File: config.mk
export PLATFORM = ihp-sg13g2
export DESIGN_NAME = uart_rx
export DESIGN_NICKNAME = d
export VERILOG_FILES = /design/src/rtl/uart_rx.sv
export SDC_FILE = /design/constraint.sdc
export NUM_CORES = 1
export LEC_CHECK = 0
export BUFFER_PORTS_ARGS = -buffer_cell sg13g2_buf_2
export CAP_MARGIN = 20
export CORE_MARGIN = 20
export CORE_UTILIZATION = 40
export DETAILED_ROUTE_END_ITERATION = 8
export GPL_ROUTABILITY_DRIVEN = 1
export GPL_TIMING_DRIVEN = 1
export PLACE_DENSITY_LB_ADDON = 0.12
export SYNTH_ARGS = -nofsm -noshare
export SYNTH_HDL_FRONTEND = slang
export SYNTH_SLANG_ARGS = --single-unit
File: constraint.sdc
create_clock -name clk -period 3.8 [get_ports clk]
set_input_delay 0.57 -clock clk [delete_from_list [all_inputs] [get_ports clk]]
set_output_delay 0.57 -clock clk [all_outputs]
set_load 0.1 [all_outputs]
File: src/rtl/uart_rx.sv
// uart_rx: 8N1 serial receiver.
// The serial line is synchronised, the start bit is checked at its midpoint,
// then 8 data bits (LSB first) and the stop bit are sampled at CLK_PER_BIT spacing.
// Each good byte is presented with a one-cycle data_valid strobe.
// A bad stop bit raises a one-cycle frame_err strobe, and the byte is discarded.
module uart_rx #(
    parameter int CLK_PER_BIT = 87
) (
    input  logic       clk,
    input  logic       rst_n,
    input  logic       rx,
    output logic [7:0] data_out,
    output logic       data_valid,
    output logic       frame_err,
    output logic       busy
);

    typedef enum logic [1:0] {
        IDLE  = 2'd0,
        START = 2'd1,
        DATA  = 2'd2,
        STOP  = 2'd3
    } state_t;

    localparam logic [15:0] LAST_CNT = 16'(CLK_PER_BIT - 1);
    localparam logic [15:0] HALF_CNT = 16'((CLK_PER_BIT - 1) / 2);

    state_t      state;
    logic        rx_meta;
    logic        rx_s;
    logic        armed;
    logic [15:0] clk_cnt;
    logic [3:0]  bit_idx;
    logic [7:0]  shift;

    // Two-flop synchroniser. It resets to the idle-high line level, so leaving reset does not look like a start edge.
    // NOTE: asynchronous active-low reset goes in the sensitivity list; every state flop gets a defined reset value.
    always_ff @(posedge clk or negedge rst_n) begin
        if (!rst_n) begin
            rx_meta <= 1'b1;
            rx_s    <= 1'b1;
        end else begin
            rx_meta <= rx;
            rx_s    <= rx_meta;
        end
    end

    // Receive FSM. The strobes default low every cycle, so each one lasts exactly one clock.
    // NOTE: sequential state uses non-blocking assignments only, so every flop sees pre-edge values.
    always_ff @(posedge clk or negedge rst_n) begin
        if (!rst_n) begin
            state      <= IDLE;
            armed      <= 1'b1;
            clk_cnt    <= '0;
            bit_idx    <= '0;
            shift      <= '0;
            data_out   <= '0;
            data_valid <= 1'b0;
            frame_err  <= 1'b0;
        end else begin
            data_valid <= 1'b0;
            frame_err  <= 1'b0;
            unique case (state)
                IDLE: begin
                    clk_cnt <= '0;
                    bit_idx <= '0;
                    if (rx_s) begin
                        armed <= 1'b1;
                    end
                    // A line still low after a framing error stays disarmed until it has gone high again.
                    if (armed && !rx_s) begin
                        state <= START;
                    end
                end
                START: begin
                    if (clk_cnt == HALF_CNT) begin
                        clk_cnt <= '0;
                        // A start bit that has gone high again by its midpoint is a glitch: drop it without a strobe.
                        state   <= rx_s ? IDLE : DATA;
                    end else begin
                        clk_cnt <= clk_cnt + 16'd1;
                    end
                end
                DATA: begin
                    if (clk_cnt == LAST_CNT) begin
                        clk_cnt              <= '0;
                        shift[bit_idx[2:0]] <= rx_s;
                        bit_idx              <= bit_idx + 4'd1;
                        if (bit_idx == 4'd7) begin
                            state <= STOP;
                        end
                    end else begin
                        clk_cnt <= clk_cnt + 16'd1;
                    end
                end
                STOP: begin
                    if (clk_cnt == LAST_CNT) begin
                        clk_cnt <= '0;
                        state   <= IDLE;
                        if (rx_s) begin
                            data_out   <= shift;
                            data_valid <= 1'b1;
                        end else begin
                            frame_err <= 1'b1;
                            armed     <= 1'b0;
                        end
                    end else begin
                        clk_cnt <= clk_cnt + 16'd1;
                    end
                end
                default: state <= IDLE;
            endcase
        end
    end

    // state is itself a flop, so busy is free of glitches.
    assign busy = (state != IDLE);

endmodule
==> impl_results.md, run 1 <==
* Sw Share at 17.6%
* CP startpoint kind: flip-flop
* WL/cell at 25.4 microns
* R2R depth at 5
* First-pass GRT wire length at 9330 microns
* Placement row count at 24
* Initial Util at 42.1%
* Sw Pwr at 0.161 mW
* Post-synthesis net count at 190
* Chip Height at 135 microns
* Pleak at 304 nW
* GP Congestion at 0.464
* Drt first pass iters at 4
* Total gr overflow at 0
* Yosys Warn Count at 1
* Syn Inst Count at 187
* Most common cell after layout, fill and taps aside: dfrbpq_1
* Wire length on Metal4 at 66 microns
* Clock share of power at 21.3%
* Mean Syn Cell Area at 19.4 sq um
* Combinational Power Share at 5.8%
* Post-route setup TNS at 0 ns
* Placed inst area at 3790 sq um
* Root buffer cell: buf_4
* Final clock skew at 0.00946 ns
* Fill count at 534
* Crit path max fanout at 8
* Synth Cell Area at 3630 sq um
* Reg2Reg Setup Slack at 2.27 ns
* Post-CTS Resized at 0
* Area Growth Syn to Fin at 8.75%
* Skew-Pair Late Insertion Delay at 0.23 ns
* Reg2reg start: clk_cnt[2]$_DFF_PN0_
* Hold Vio Cnt, Final at 0
* CP max stage cell: nor2_1
* CP Launch Point: state[0]$_DFFE_PN0P_
* Distinct cell type count after synthesis at 26
* Critical path data required time at 3.23 ns
* Antenna Cells at 0
* DR top layer: Metal4
* Seq pwr share at 72.9%
* RSZ-0062 raised after global routing: false
* Final slew viol count at 0
* Status: finished clean
* Iter 0 DRT Violations at 64
* Crit path arrival time at 1.09 ns
* WL Metal2 at 3030 microns
* CTS tree: done
* CP cell instances: nor2_1, inv_1, buf_2
* I/O pins at 14
* Max Freq at 0.602 GHz
* Post-DP HPWL at 4140 microns
* Setup crit end kind: primary output
* Initial antenna violation count at 0
* Pwr Density at 232 nW/um^2
* Total power at 0.916 mW
* Final setup violation count at 0
* CORE AREA at 8620 sq um
* CTS buffer count at 9
* Highest-count cells in the layout ignoring fill and taps: dfrbpq_1 (43), nor2_1 (27), nand3_1 (16), mux2_1 (16), inv_1 (15)
* Routed Metal3 length at 2500 microns
* Seq cells post-synth at 43
* # Taps at 0
* Hold-fix buffer count after cts at 0
* Fraction of layout cells with a size suffix above 1 at 12.3%
* Largest net degree at the start of global routing at 9
* Drt total wl at 5590 microns
* Tmin final at 1.66 ns
* Hold_sp: rx_meta$_DFF_PN1_
* Via count at 1,396
* CTS Buffer Depth at 2
* Worst-Margin Slew at 0.359 ns
* Max-fanout violation count at 0
* Detail Route Antenna Nets at 0
* Crit path largest cell delay at 0.30 ns
* H-Tree Depth at 3
* Worst-path clk slew at 0.05 ns
* Critical Path End: busy
* Post-CTS Setup Repair Bufs at 0
* Post-synthesis sequential area ratio at 58.0%
* Design Area, Final at 3950 sq um
* Die width at 135 microns
* Number of port buffers at 13
* Clk sinks at 43
* Number of global-route vias before repair at 1,495
* Period utilisation layout at 43.7%
* Max_cap viols at 0
* GRT Util Overall at 4.68%
* Vias per inst at 6.35
* Slew HR at 85.7%
* Hold Crit Class: flip-flop to flip-flop
* Reg-to-reg endpoint: data_out[5]$_DFFE_PN0P_
* Fin util at 45.8%
* NumNets Final at 220
* Int Pwr at 0.754 mW
* VDD IR max at 1.11 mV
* Residual DRC at 0
* Die area at 18,300 sq um
* Setup CP Type: flip-flop to primary output
synth_stat cells:
| cell type | count | share of area [%] |
|---|---|---|
| a221oi_1 | 2 | 0.80 |
| and4_1 | 2 | 0.80 |
| o21ai_1 | 5 | 1.2 |
| nand2_1 | 13 | 2.6 |
| a22oi_1 | 1 | 0.30 |
| xor2_1 | 9 | 3.6 |
| buf_1 | 4 | 0.80 |
| nand3_1 | 16 | 4.0 |
| and3_1 | 3 | 1.0 |
| buf_2 | 1 | 0.25 |
| xnor2_1 | 6 | 2.4 |
| nand2b_1 | 1 | 0.25 |
| nor3_2 | 2 | 0.90 |
| a21oi_1 | 2 | 0.50 |
| nor2_1 | 27 | 5.4 |
| inv_1 | 10 | 1.5 |
| nor2b_1 | 3 | 0.75 |
| nor3_1 | 6 | 1.5 |
| nor2_2 | 1 | 0.30 |
| mux2_1 | 16 | 8.0 |
| dfrbpq_1 | 43 | 58 |
| nor4_2 | 2 | 1.2 |
| and2_1 | 1 | 0.25 |
| or4_1 | 2 | 0.80 |
| a21o_1 | 2 | 0.70 |
| nand4_1 | 7 | 2.1 |
worst min-delay path by stage:
stage / end / slack [ns] / cells past startpoint
global route: rx_s$_DFF_PN1_ / 0.21 / 0
global placement: rx_s$_DFF_PN1_ / 0.19 / 0
floorplan: rx_s$_DFF_PN1_ / 0.18 / 0
CTS: rx_s$_DFF_PN1_ / 0.21 / 0
detailed placement: rx_s$_DFF_PN1_ / 0.19 / 0
finish: rx_s$_DFF_PN1_ / 0.20 / 0
layout make-up:
class | instances | area [sq um] | share of cell area (%)
Clock buffer | 9 | 131 | 3.31
Clock inverter | 5 | 27.2 | 0.689
Inverter | 10 | 54.4 | 1.38
Multi-Input combinational cell | 129 | 1430 | 36.3
Sequential cell | 43 | 2110 | 53.4
Timing Repair Buffer | 24 | 198 | 5.01
cells by family after synthesis:
logic type,Yosys count,synth area share (%)
compound gates,12,3.55
xor+xnor,15,6.00
buf+inv,15,2.55
flops,43,58.0
mux,16,8.00
simple gates,86,21.9
metrics by stage:
step | std cells | hold WS, ns | setup WS (ns)
final | 220 | 0.201 | 2.14
after global routing | 220 | 0.210 | 2.03
after CTS | 220 | 0.208 | 2.12
after detailed placement | 206 | 0.187 | 2.28
after global placement | 206 | 0.186 | 2.34
after floorplan | 187 | 0.184 | 2.48
per-layer routing:
layer | vias to the layer above | GRT usage [%]
Metal5 | - | 0
Metal4 | 0 | 0
Metal2 | 638 | 11.9
Metal1 | 744 | -
Metal3 | 14 | 7.37
power by group through the flow:
stage / Sequential, mW / Combinational, mW / Clock (mW)
after detailed placement: 0.675 / 0.0541 / 0
after global routing: 0.670 / 0.0591 / 0.218
after CTS: 0.667 / 0.0542 / 0.202
after floorplan: 0.668 / 0.0371 / 0
final: 0.668 / 0.0533 / 0.195
after global placement: 0.674 / 0.0528 / 0
critical path: cells and delay by family (launching register included):
family	cells	cell delay [ns]
flops	1	0.24
simple gates	1	0.30
buf+inv	2	0.32
flip-flops by register name, indices dropped and copies added (netlist names):
register / cells
shift: 8
clk_cnt: 16
frame_err: 1
armed: 1
data_valid: 1
state: 2
data_out: 8
rx_meta: 1
rx_s: 1
bit_idx: 4
Power figures use the tool's default switching activity.
==> inputs of run 2 (changes only) <==
==> constraint.sdc (replaced) <==
create_clock -name clk -period 1.7 [get_ports clk]
set_input_delay 0.255 -clock clk [delete_from_list [all_inputs] [get_ports clk]]
set_output_delay 0.255 -clock clk [all_outputs]
set_load 0.1 [all_outputs]
==> impl_results.md, run 2 (synthesis gave the netlist of run 1 again) <==
* Combinational Power Share at 5.8%
* Number of global-route vias before repair at 1,492
* Non-filler cells, final at 227
* Largest net degree at the start of global routing at 9
* Worst-Margin Slew at 0.350 ns
* Period utilisation layout at 89.6%
* Pwr Density at 511 nW/um^2
* Sw Pwr at 0.354 mW
* Crit path arrival time at 1.63 ns
* Die area at 18,300 sq um
* Hold-fix buffer count after cts at 0
* Final hold slack at 0.129 ns
* Final slew viol count at 0
* Post-CTS Setup Repair Bufs at 0
* Post-route setup TNS at 0 ns
* First-pass GRT wire length at 8960 microns
* CP startpoint kind: flip-flop
* Crit path max fanout at 8
* Sequential cell area at 2110 sq um
* Setup CP Type: flip-flop to flip-flop
* Hold Crit Class: primary input to flip-flop
* Tmin final at 1.52 ns
* Max reg flops at 16
* Drt total wl at 5510 microns
* Vias per inst at 6.21
* Int Pwr at 1.69 mW
* VDD IR max at 4.51 mV
* # Taps at 0
* Skew-Pair Late Insertion Delay at 0.23 ns
* Detail Route Antenna Nets at 0
* Seq pwr share at 73.1%
* Area Growth Syn to Fin at 10.1%
* Clk sinks at 43
* Initial Util at 42.1%
* Pleak at 305 nW
* Initial antenna violation count at 0
* Design Area, Final at 4000 sq um
* Setup crit end kind: flip-flop
* Fin util at 46.4%
* Max_cap viols at 0
* Status: finished clean
* Chip Height at 135 microns
* Placement row count at 24
* GRT Util Overall at 4.48%
* H-Tree Depth at 3
* Fill count at 514
* Fraction of layout cells with a size suffix above 1 at 11.9%
* Iter 0 DRT Violations at 125
* Largest reg by FF count: clk_cnt
* Clock share of power at 21.0%
* Final setup violation count at 0
* Worst-path clk slew at 0.05 ns
* Total gr overflow at 0
* NumNets Final at 227
* Setup WS pre-CTS at 0.182 ns
* Root buffer cell: buf_4
* Placed inst area at 3840 sq um
* CTS Buffer Depth at 2
* Hold Vio Cnt, Final at 0
* Die width at 135 microns
* Most common cell after layout, fill and taps aside: dfrbpq_1
* Top flop regs: clk_cnt: 16 flops, data_out: 8 flops, shift: 8 flops
* Max-fanout violation count at 0
* CTS buffer count at 9
* Sw Share at 17.3%
* Post-DP HPWL at 4200 microns
* RSZ-0062 raised after global routing: false
* Slew HR at 86.0%
* I/O pins at 14
* Highest-count cells in the layout ignoring fill and taps: dfrbpq_1 (43), nor2_1 (27), buf_1 (18), nand3_1 (16), mux2_1 (16)
* CORE AREA at 8620 sq um
* Antenna Cells at 0
* Setup WS post-layout at 0.177 ns
* WL/cell at 24.3 microns
* Drt first pass iters at 4
* Cells after DPL at 213
* Via count at 1,410
* CTS tree: done
* Total power at 2.04 mW
* Residual DRC at 0
* GP Congestion at 0.464
* Post-CTS Resized at 0
* Final clock skew at 0.00580 ns
* Number of port buffers at 13
* Critical path data required time at 1.81 ns
* Max Freq at 0.657 GHz
* Area taken by multi-input logic gates at 1430 sq um
==> run 2: final timing paths <==
path                       depth (start not counted)                 start  slack, ns                      end
max                                                5  clk_cnt[2]$_DFF_PN0_       0.18  data_out[1]$_DFFE_PN0P_
min                                                2                    rx       0.13        rx_meta$_DFF_PN1_
min in group asynchronous                          1                 rst_n       0.19    clk_cnt[15]$_DFF_PN0_
max in group asynchronous                          3                 rst_n       0.99     shift[1]$_DFFE_PN0P_
min reg2reg                                        0     rx_meta$_DFF_PN1_       0.20           rx_s$_DFF_PN1_
max reg2reg                                        5  clk_cnt[2]$_DFF_PN0_       0.18  data_out[1]$_DFFE_PN0P_
==> run 2: layer usage <==
layer | global-route usage, % | wire (microns)
Metal2 | 11.1 | 2860
Metal5 | 0 | 0
Metal4 | 0 | 91
Metal3 | 7.32 | 2550
==> run 2: final cells by class <==
cell class / count / area share, %
multi-input cells: 129 / 35.8
repair buffers: 31 / 6.22
inverters: 10 / 1.36
flip-flops and latches: 43 / 52.7
clock buffers: 9 / 3.27
clock inverters: 5 / 0.681
==> run 2: critical path: stages (launching register included) <==
cell,delay (ns)
dfrbpq_1,0.24
nand3_1,0.20
nor4_2,0.29
nand4_1,0.23
nor2_2,0.24
mux2_1,0.21
==> run 2: power by group through the flow <==
stage / Sequential [mW] / Combinational (mW) / Clock, mW
finish: 1.49 / 0.119 / 0.430
floorplan: 1.49 / 0.0828 / 0
CTS: 1.49 / 0.120 / 0.445
global route: 1.50 / 0.134 / 0.489
detailed placement: 1.51 / 0.120 / 0
global placement: 1.51 / 0.117 / 0
==> inputs of run 3 (changes only) <==
--- a/config.mk
+++ b/config.mk
@@ -8,7 +8,7 @@
 export BUFFER_PORTS_ARGS = -buffer_cell sg13g2_buf_2
 export CAP_MARGIN = 20
 export CORE_MARGIN = 20
-export CORE_UTILIZATION = 40
+export CORE_UTILIZATION = 50
 export DETAILED_ROUTE_END_ITERATION = 8
 export GPL_ROUTABILITY_DRIVEN = 1
 export GPL_TIMING_DRIVEN = 1
==> impl_results.md, run 3 (synthesis gave the netlist of run 1 again) <==
* Drt total wl at 5370 microns
* Highest-count cells in the layout ignoring fill and taps: dfrbpq_1 (43), nor2_1 (27), nand3_1 (16), mux2_1 (16), inv_1 (15)
* Worst hold path depth at 2
* CP startpoint kind: flip-flop
* CORE AREA at 6740 sq um
* Slew HR at 86.7%
* WL/cell at 24.4 microns
* Via count at 1,399
* Detail Route Antenna Nets at 0
* R2R depth at 5
* Critical path data required time at 1.81 ns
* Top flop regs: clk_cnt: 16 flops, data_out: 8 flops, shift: 8 flops
* Fraction of layout cells with a size suffix above 1 at 12.7%
* H-Tree Depth at 3
* Most common cell after layout, fill and taps aside: dfrbpq_1
* Period utilisation layout at 90.2%
* WL Metal2 at 2780 microns
* Final slew viol count at 0
* Chip Height at 125 microns
* Total power at 2.03 mW
* Max_cap viols at 0
* Sw Pwr at 0.346 mW
* Skew-Pair Late Insertion Delay at 0.23 ns
* Pwr Density at 515 nW/um^2
* Seq pwr share at 73.3%
* Worst-Margin Slew at 0.332 ns
* Worst-path clk slew at 0.04 ns
* Antenna Cells at 0
* Largest reg by FF count: clk_cnt
* Area Growth Syn to Fin at 8.80%
* Hold-fix buffer count after cts at 0
* First-pass GRT wire length at 9000 microns
* Setup crit end kind: flip-flop
* Final setup violation count at 0
* Total gr overflow at 0
* Clock share of power at 21.0%
* RSZ-0062 raised after global routing: false
* NumNets Final at 220
* Vias per inst at 6.36
* Combinational Power Share at 5.7%
* Setup CP Type: flip-flop to flip-flop
* Max-fanout violation count at 0
* Residual DRC at 0
* Initial antenna violation count at 0
* CTS Buffer Depth at 2
* Placement row count at 21
* Tmin final at 1.53 ns
* Crit path max fanout at 8
* CTS tree: done
* Routed Metal3 length at 2410 microns
* Hold Vio Cnt, Final at 0
* Initial Util at 53.8%
* Die area at 15,700 sq um
* Crit path arrival time at 1.65 ns
* Clk sinks at 43
* Root buffer cell: buf_4
* Max Freq at 0.652 GHz
* Post-DP HPWL at 3980 microns
* CP cell instances: nand3_1, nor4_2, nand4_1, nor2_2, mux2_1
* Crit path largest cell delay at 0.28 ns
* Post-CTS Resized at 0
* Post-route setup TNS at 0 ns
* Sw Share at 17.0%
* Max reg flops at 16
* Wire length on Metal4 at 176 microns
* Final clock skew at 0.00348 ns
* Int Pwr at 1.69 mW
* Post-CTS Setup Repair Bufs at 0
* GP Congestion at 0.466
* Fill count at 339
* I/O pins at 14
* Hold Crit Class: primary input to flip-flop
* Die width at 125 microns
* Iter 0 DRT Violations at 89
* Number of port buffers at 13
* # Taps at 0
* GRT Util Overall at 5.21%
* VDD IR max at 3.33 mV
* Largest net degree at the start of global routing at 9
* Pleak at 195 nW
* CTS buffer count at 9
* Status: finished clean
* CP max stage cell: nor4_2
* Number of global-route vias before repair at 1,454
* Drt first pass iters at 4
run 3: cell types whose count changed in the layout (fill, tap and decap cells not counted), sizes merged:
cell	before	now
buf	40	33
run 3: path summary, 6_finish.rpt:
check | to | from | slack, ns
max | data_out[4]$_DFFE_PN0P_ | clk_cnt[2]$_DFF_PN0_ | 0.17
min | rx_meta$_DFF_PN1_ | rx | 0.13
max reg2reg | data_out[4]$_DFFE_PN0P_ | clk_cnt[2]$_DFF_PN0_ | 0.17
min reg2reg | rx_s$_DFF_PN1_ | rx_meta$_DFF_PN1_ | 0.20
max in group asynchronous | shift[4]$_DFFE_PN0P_ | rst_n | 0.96
min in group asynchronous | shift[7]$_DFFE_PN0P_ | rst_n | 0.25
run 3: area by class of cell:
| class | count | area [sq um] | area share (%) |
|---|---|---|---|
| Clock buffer | 9 | 131 | 3.31 |
| Sequential cell | 43 | 2110 | 53.3 |
| Timing Repair Buffer | 24 | 200 | 5.05 |
| Inverter | 10 | 54.4 | 1.38 |
| Multi-Input combinational cell | 129 | 1430 | 36.2 |
| Clock inverter | 5 | 27.2 | 0.689 |
run 3: metal layers:
| layer | up-vias | share of wire [%] | GRT usage (%) |
|---|---|---|---|
| Metal5 | - | 0 | 0 |
| Metal4 | 0 | 3.3 | 0 |
| Metal3 | 30 | 45 | 8.30 |
| Metal2 | 626 | 52 | 13.1 |
| Metal1 | 743 | - | - |
run 3: critical path: cells and delay by family (launching register included):
family / cells / cell delay [ns]
AND/OR/NAND/NOR: 4 / 0.97
multiplexers: 1 / 0.21
flip-flops: 1 / 0.24
run 3: per-stage QoR:
| stage | util (%) | std cells | instance area [sq um] | setup WS [ns] | hold slack [ns] |
|---|---|---|---|---|---|
| after CTS | 58.6 | 220 | 3950 | 0.163 | 0.124 |
| after global routing | 58.6 | 220 | 3950 | 0.0357 | 0.118 |
| after global placement | 56.2 | 206 | 3790 | 0.244 | 0.188 |
| after detailed placement | 56.2 | 206 | 3790 | 0.184 | 0.191 |
| final | 58.6 | 220 | 3950 | 0.166 | 0.131 |
| after floorplan | - | 187 | 3630 | 0.375 | 0.184 |
run 3: power by group through the flow:
stage | combinational, mW | clock, mW | sequential (mW)
CTS | 0.116 | 0.440 | 1.49
global route | 0.130 | 0.470 | 1.50
global placement | 0.114 | 0 | 1.50
finish | 0.116 | 0.426 | 1.49
floorplan | 0.0828 | 0 | 1.49
detailed placement | 0.116 | 0 | 1.51
